===== src/rtl/float_adder_pkg.sv =====
// Shared state encoding, default geometry and packing helpers for the parametrised float adder.
package float_adder_pkg;

  typedef enum logic [2:0] {
    StIdle,
    StAlign,
    StAdd,
    StNorm,
    StRound,
    StDone
  } state_e;

  localparam int unsigned DefExpW = 4;
  localparam int unsigned DefManW = 3;
  localparam int unsigned DefBias = 7;
  localparam int unsigned DefFw   = 1 + DefExpW + DefManW;
  localparam int unsigned DefDpW  = DefManW + 4;

  // Low end of the aligned datapath: sticky, round, guard, then the mantissa LSB.
  localparam int unsigned StickyPos = 0;
  localparam int unsigned RoundPos  = 1;
  localparam int unsigned GuardPos  = 2;
  localparam int unsigned ManLsbPos = 3;

  function automatic int unsigned all_ones(input int unsigned w);
    return (32'd1 << w) - 32'd1;
  endfunction

  localparam int unsigned DefExpMax = all_ones(DefExpW);

  function automatic logic [63:0] pack(input logic        sign,
                                       input logic [31:0] exp,
                                       input logic [31:0] man,
                                       input int unsigned exp_w,
                                       input int unsigned man_w);
    return ({63'd0, sign} << (exp_w + man_w)) | ({32'd0, exp} << man_w) | {32'd0, man};
  endfunction

endpackage


===== src/rtl/float_adder_param_align_shift.sv =====
// Combinational alignment shifter: right shift with every bit pushed below bit 0 ORed into
// the sticky bit.
module float_align_shift
  import float_adder_pkg::*;
#(
  parameter int unsigned DP_W = DefDpW,
  parameter int unsigned SH_W = DefExpW
) (
  input  logic [DP_W-1:0] data_i,
  input  logic [SH_W-1:0] shamt_i,
  output logic [DP_W-1:0] data_o
);

  logic [DP_W-1:0] shifted;
  logic            lost;

  always_comb begin
    lost = 1'b0;
    for (int i = 0; i < DP_W; i++) begin
      if (i < int'(shamt_i)) lost = lost | data_i[i];
    end
    shifted = data_i >> shamt_i;
    data_o  = {shifted[DP_W-1:1], shifted[0] | lost};
  end

endmodule


===== src/rtl/float_adder_param.sv =====
// Handshaked multi-cycle float adder (align, add, iterative normalise, round).
// Define FLOAT_ADDER_PARAM_ROUND_EN for round-to-nearest-even; otherwise the result is truncated.
module float_adder_param
  import float_adder_pkg::*;
#(
  parameter int unsigned EXP_W = DefExpW,
  parameter int unsigned MAN_W = DefManW,
  parameter int unsigned BIAS  = DefBias
) (
  input  logic                 clock,
  input  logic                 reset,
  input  logic [EXP_W+MAN_W:0] a,
  input  logic [EXP_W+MAN_W:0] b,
  input  logic                 in_valid,
  output logic                 in_ready,
  output logic [EXP_W+MAN_W:0] y,
  output logic                 out_valid,
  input  logic                 out_ready,
  output logic                 overflow,
  output logic                 underflow
);

  localparam int unsigned    Fw      = 1 + EXP_W + MAN_W;
  localparam int unsigned    DpW     = MAN_W + 4;
  localparam int unsigned    ExpMaxI = all_ones(EXP_W);
  localparam logic [EXP_W:0] ExpMax  = ExpMaxI[EXP_W:0];
  localparam logic [EXP_W:0] ExpOne  = 1;

  // The datapath never unbiases, so the bias has no hardware.
  logic unused_bias;
  assign unused_bias = ^BIAS;

  state_e         state_q, state_d;
  logic [Fw-1:0]  a_q, a_d, b_q, b_d, y_q, y_d;
  logic           sign_q, sign_d, sub_q, sub_d, ovf_q, ovf_d, unf_q, unf_d;
  logic [EXP_W:0] exp_q, exp_d;
  logic [DpW:0]   man_q, man_d;
  logic [DpW-1:0] sml_q, sml_d;

  logic             a_zero, b_zero, swap, l_zero, s_zero;
  logic [Fw-1:0]    l_op, s_op;
  logic [EXP_W-1:0] l_exp, s_exp, exp_diff;
  logic [DpW-1:0]   s_unaligned, s_aligned;

  always_comb begin
    a_zero = a_q[Fw-2:MAN_W] == '0;
    b_zero = b_q[Fw-2:MAN_W] == '0;
    // Zero and denormal operands compare as magnitude 0.
    swap   = (b_zero ? '0 : b_q[Fw-2:0]) > (a_zero ? '0 : a_q[Fw-2:0]);
    l_op   = swap ? b_q : a_q;
    s_op   = swap ? a_q : b_q;
    l_zero = swap ? b_zero : a_zero;
    s_zero = swap ? a_zero : b_zero;
    l_exp  = l_op[Fw-2:MAN_W];
    s_exp  = s_op[Fw-2:MAN_W];
    exp_diff    = l_exp - s_exp;
    s_unaligned = s_zero ? '0 : {1'b1, s_op[MAN_W-1:0], 3'b000};
  end

  float_align_shift #(
    .DP_W (DpW),
    .SH_W (EXP_W)
  ) u_align_shift (
    .data_i  (s_unaligned),
    .shamt_i (exp_diff),
    .data_o  (s_aligned)
  );

  logic [DpW:0]     sum;
  logic             round_up;
  logic [MAN_W+1:0] rnd;
  logic [EXP_W:0]   exp_rnd;

  always_comb begin
    state_d = state_q;
    a_d     = a_q;
    b_d     = b_q;
    y_d     = y_q;
    sign_d  = sign_q;
    sub_d   = sub_q;
    ovf_d   = ovf_q;
    unf_d   = unf_q;
    exp_d   = exp_q;
    man_d   = man_q;
    sml_d   = sml_q;

    sum = sub_q ? man_q - {1'b0, sml_q} : man_q + {1'b0, sml_q};
`ifdef FLOAT_ADDER_PARAM_ROUND_EN
    round_up = man_q[GuardPos] & (man_q[RoundPos] | man_q[StickyPos] | man_q[ManLsbPos]);
`else
    round_up = 1'b0;
`endif
    rnd     = {1'b0, man_q[DpW-1:ManLsbPos]} + {{(MAN_W+1){1'b0}}, round_up};
    exp_rnd = exp_q + {{EXP_W{1'b0}}, rnd[MAN_W+1]};

    case (state_q)
      StIdle: begin
        if (in_valid) begin
          a_d     = a;
          b_d     = b;
          state_d = StAlign;
        end
      end
      StAlign: begin
        sign_d  = l_op[Fw-1];
        sub_d   = a_q[Fw-1] ^ b_q[Fw-1];
        exp_d   = {1'b0, l_exp};
        man_d   = l_zero ? '0 : {2'b01, l_op[MAN_W-1:0], 3'b000};
        sml_d   = s_aligned;
        state_d = StAdd;
      end
      StAdd: begin
        if (sum == '0) begin
          y_d     = '0;
          ovf_d   = 1'b0;
          unf_d   = 1'b0;
          state_d = StDone;
        end else begin
          man_d   = sum;
          state_d = StNorm;
        end
      end
      StNorm: begin
        if (man_q[DpW]) begin
          man_d   = {1'b0, man_q[DpW:2], |man_q[1:0]};
          exp_d   = exp_q + ExpOne;
          state_d = StRound;
        end else if (man_q[DpW-1]) begin
          state_d = StRound;
        end else if (exp_q[EXP_W:1] == '0) begin
          // Another left shift would take the exponent to the zero encoding.
          y_d     = '0;
          ovf_d   = 1'b0;
          unf_d   = 1'b1;
          state_d = StDone;
        end else begin
          man_d = man_q << 1;
          exp_d = exp_q - ExpOne;
        end
      end
      StRound: begin
        if (exp_rnd > ExpMax) begin
          y_d   = Fw'(pack(sign_q, ExpMaxI, all_ones(MAN_W), EXP_W, MAN_W));
          ovf_d = 1'b1;
        end else begin
          y_d   = Fw'(pack(sign_q, 32'(exp_rnd[EXP_W-1:0]), 32'(rnd[MAN_W-1:0]), EXP_W, MAN_W));
          ovf_d = 1'b0;
        end
        unf_d   = 1'b0;
        state_d = StDone;
      end
      StDone: begin
        if (out_ready) state_d = StIdle;
      end
      default: state_d = StIdle;
    endcase
  end

  always_ff @(posedge clock or negedge reset) begin
    if (!reset) begin
      state_q <= StIdle;
      a_q     <= '0;
      b_q     <= '0;
      y_q     <= '0;
      sign_q  <= 1'b0;
      sub_q   <= 1'b0;
      ovf_q   <= 1'b0;
      unf_q   <= 1'b0;
      exp_q   <= '0;
      man_q   <= '0;
      sml_q   <= '0;
    end else begin
      state_q <= state_d;
      a_q     <= a_d;
      b_q     <= b_d;
      y_q     <= y_d;
      sign_q  <= sign_d;
      sub_q   <= sub_d;
      ovf_q   <= ovf_d;
      unf_q   <= unf_d;
      exp_q   <= exp_d;
      man_q   <= man_d;
      sml_q   <= sml_d;
    end
  end

  assign in_ready  = state_q == StIdle;
  assign out_valid = state_q == StDone;
  assign y         = y_q;
  assign overflow  = ovf_q;
  assign underflow = unf_q;

endmodule


===== config.mk =====
export PLATFORM = ihp-sg13g2
export DESIGN_NAME = float_adder_param
export DESIGN_NICKNAME = d
export VERILOG_FILES = /design/src/rtl/float_adder_pkg.sv /design/src/rtl/float_adder_param_align_shift.sv /design/src/rtl/float_adder_param.sv
export SDC_FILE = /design/constraint.sdc
export NUM_CORES = 1
export LEC_CHECK = 0
export BUFFER_PORTS_ARGS = -buffer_cell sg13g2_buf_2
export CORE_ASPECT_RATIO = 0.9
export CORE_UTILIZATION = 62
export DETAILED_ROUTE_END_ITERATION = 10
export PLACE_DENSITY = 0.88
export SETUP_SLACK_MARGIN = 0.02
export SYNTH_ARGS = -nofsm -noshare
export SYNTH_HDL_FRONTEND = slang
export SYNTH_SLANG_ARGS = --single-unit

===== constraint.sdc =====
create_clock -name clock -period 2.49 [get_ports clock]
set_clock_uncertainty 0.2 [all_clocks]
set_input_delay 0.249 -clock clock [delete_from_list [all_inputs] [get_ports clock]]
set_output_delay 0.249 -clock clock [all_outputs]
set_load 0.01 [all_outputs]

==> summary.txt <==
Status
  – Status: finished, final reports clean

Worst setup path
  – RR Startpoint: sml_q[1]
  – Worst path arrival time: 2270 ps
  – Critical Path End Type: flip-flop
  – Startpoint Class: flip-flop
  – R2R Setup Slk: approximately 120 ps
  – RR Endpoint: y[5]
  – CP max FO: 8
  – Reg2reg path depth: 13
  – Critical path class: flip-flop to flip-flop
  – CP required: 2390 ps

Global routing
  – Largest net degree at the start of global routing: 9
  – Grt peak-use layer: Metal2
  – First-pass GRT wire length: 25300 um
  – Vias in the first global route: ~4000
  – Total GRT Usage: 9.87%
  – Antenna violations before repair: 0
  – Grt ovf: 0
  – Metal4 Use GR: less than 1%
  – Routing usage on Metal3: about 14%
  – Grt Metal2 use: 27.2%

Synth
  – Synth Flop Type: dfrbpq_1
  – Fraction of the yosys area taken by sequential cells: 32.5%
  – Flops & latches, synth: 51
  – Mapped Area: 0.00768 sq mm
  – Net count after synthesis: between 500 and 600
  – Synth warnings: 1
  – Post-synth cell types: 32
  – Cells after Synth: approximately 560
  – Mean post-synth cell area: 13.7 sq um

STA
  – Final Slew Violations: 0
  – Max-fanout violation count: 0
  – Unrepaired setup endpoints after global routing: true
  – Final worst-path cycle share: 95.1%
  – Setup Viol. Count Final: 0
  – Max Fclk: ~420 MHz
  – Crit path time final: 2370 ps
  – Slew margin rel.: 88.3%
  – Worst slew pin tran: 294 ps
  – Final Hold Viols: 0

Detailed routing
  – Antenna viol nets, final: 0
  – Initial DRT Pass Iterations: 5
  – Remaining DRCs: 0
  – Initial DRC count: 438
  – Drt via density: 7.29
  – Vias: 4501
  – Drt total wl: 16400 um
  – WL/cell: 26.5 um

Hold path
  – WHS Endpoint: b_q[4]
  – Worst hold stages: 2
  – HP Class: input pin to flip-flop
  – Worst hold start: b[4]

Clocking
  – Max H-tree Level: 3
  – CTS clk-pin slew, worst paths: 50 ps
  – Root buf cell: buf_4
  – TritonCTS clock tree: built
  – Total CTS buffers: 9
  – Skew-Pair Late Insertion Delay: 230 ps
  – Sink Count: 51
  – Clock buffer depth: 2

Placed design
  – Placed cells: 584
  – DPL Wire Length: 11800 um
  – PortBufs: 31
  – Final GP Congestion: ~0.52

Floorplan
  – I/O pins: 32
  – Row count: 27
  – Initial Util: 64.5%
  – Die Span X: 152 um
  – Die area: 0.0214 sq mm
  – TAP cells: 0
  – Core outline area: 0.0119 sq mm
  – Chip height: around 140 um

Cells and area
  – Most frequent cells in the layout: o21ai_1 (54), buf_1 (53), dfrbpq_1 (51)
  – Share of layout cells above drive strength 1: a little under a tenth
  – Diodes inserted: 0
  – Commonest non-fill, non-tap cell in the layout: o21ai_1
  – Final net count: 634
  – Area Growth Syn to Fin: 7.04%
  – Final cell count without fillers: 617

Flow run
  – Total of max-cap violations: 0
area by class of cell:
type,instances,area (sq um)
Fill cell,545,3680
Sequential cell,51,2500
Timing Repair Buffer,100,873
Multi-Input combinational cell,431,4580
Clock inverter,5,27.2
Clock buffer,9,131
Inverter,21,116
worst max-delay path: stages, from the launching register on:
cell and delay, ps:
dfrbpq_1 220, buf_1 130, nand2_1 50, a21oi_1 70, a221oi_1 180, buf_2 140
a21oi_2 90, a21oi_1 140, and3_2 210, mux2_1 170, or4_1 240, and3_2 150
buf_2 130, o21ai_1 110
Yosys cell counts (all sizes together) (15+ instances only):
cell type,instances,area (sq um)
inv,21,116
mux2,37,671
nand2,50,363
o21ai,54,490
and2,18,163
nor3,21,191
buf,58,513
a21oi,39,354
or2,15,136
nor2,43,312
dfrbpq,51,2500
nand3,16,145
a22oi,23,250
a21o,17,216
xnor2,19,276
flip-flops by register name (all words and copies together), names as in the netlist, 3 cells and up:
| name | count |
|---|---|
| man_q | 8 |
| a_q | 8 |
| sml_q | 7 |
| exp_q | 5 |
| b_q | 8 |
| state_q | 3 |
| y | 8 |
stage by stage:
| stage | setup TNS, ps | setup WS, ps | hold WS, ps | utilization (%) | instance area (sq um) |
|---|---|---|---|---|---|
| finish | 0 | 121 | 11.8 | 69.1 | 8220 |
| global route | -71.9 | -39.6 | -6.23 | 69.1 | 8220 |
| CTS | 0 | 28.1 | 0.360 | 67.6 | 8040 |
| detailed placement | 0 | 18.0 | 100 | 65.7 | 7820 |
| global placement | 0 | 147 | 92.7 | 65.7 | 7820 |
| floorplan | 0 | 294 | 99.3 | - | 7680 |
worst max-delay path by stage:
stage	startpoint	endpoint	slack, ps	cells past startpoint
after floorplan	sml_q[0]	state_q[1]	290	15
after global placement	sml_q[0]	overflow	150	11
after detailed placement	a_q[6]	sml_q[0]	20	10
after CTS	sml_q[1]	y[5]	30	11
after global routing	sml_q[1]	y[5]	-40	13
final	sml_q[1]	y[5]	120	13
layer usage:
layer / share of wire (%) / wire length (um) / vias to the layer above
Metal1: - / - / 2116
Metal2: 50 / 8180 / 2062
Metal3: 40 / 6550 / 314
Metal4: 9.7 / 1590 / 9
Metal5: 0.30 / 49 / -
logic make-up after synthesis:
| kind of cell | Yosys count | share of synthesized area (%) |
|---|---|---|
| mux | 37 | 8.74 |
| flops | 51 | 32.5 |
| buf+inv | 79 | 8.19 |
| xor+xnor | 27 | 5.10 |
| compound gates | 147 | 19.7 |
| simple gates | 220 | 25.8 |
repair_timing:
| action | in CTS | in global routing |
|---|---|---|
| resized for setup | 1 | 11 |
| hold endpoints to repair | 2 | 5 |
| hold buffers | 2 | 5 |
| pin swaps | 0 | 9 |
| setup buffers | 3 | 9 |
| setup endpoints to repair | 3 | 26 |
Power is not shown: default switching activity piles up to over one toggle a cycle in this logic, so the estimate is an artifact.
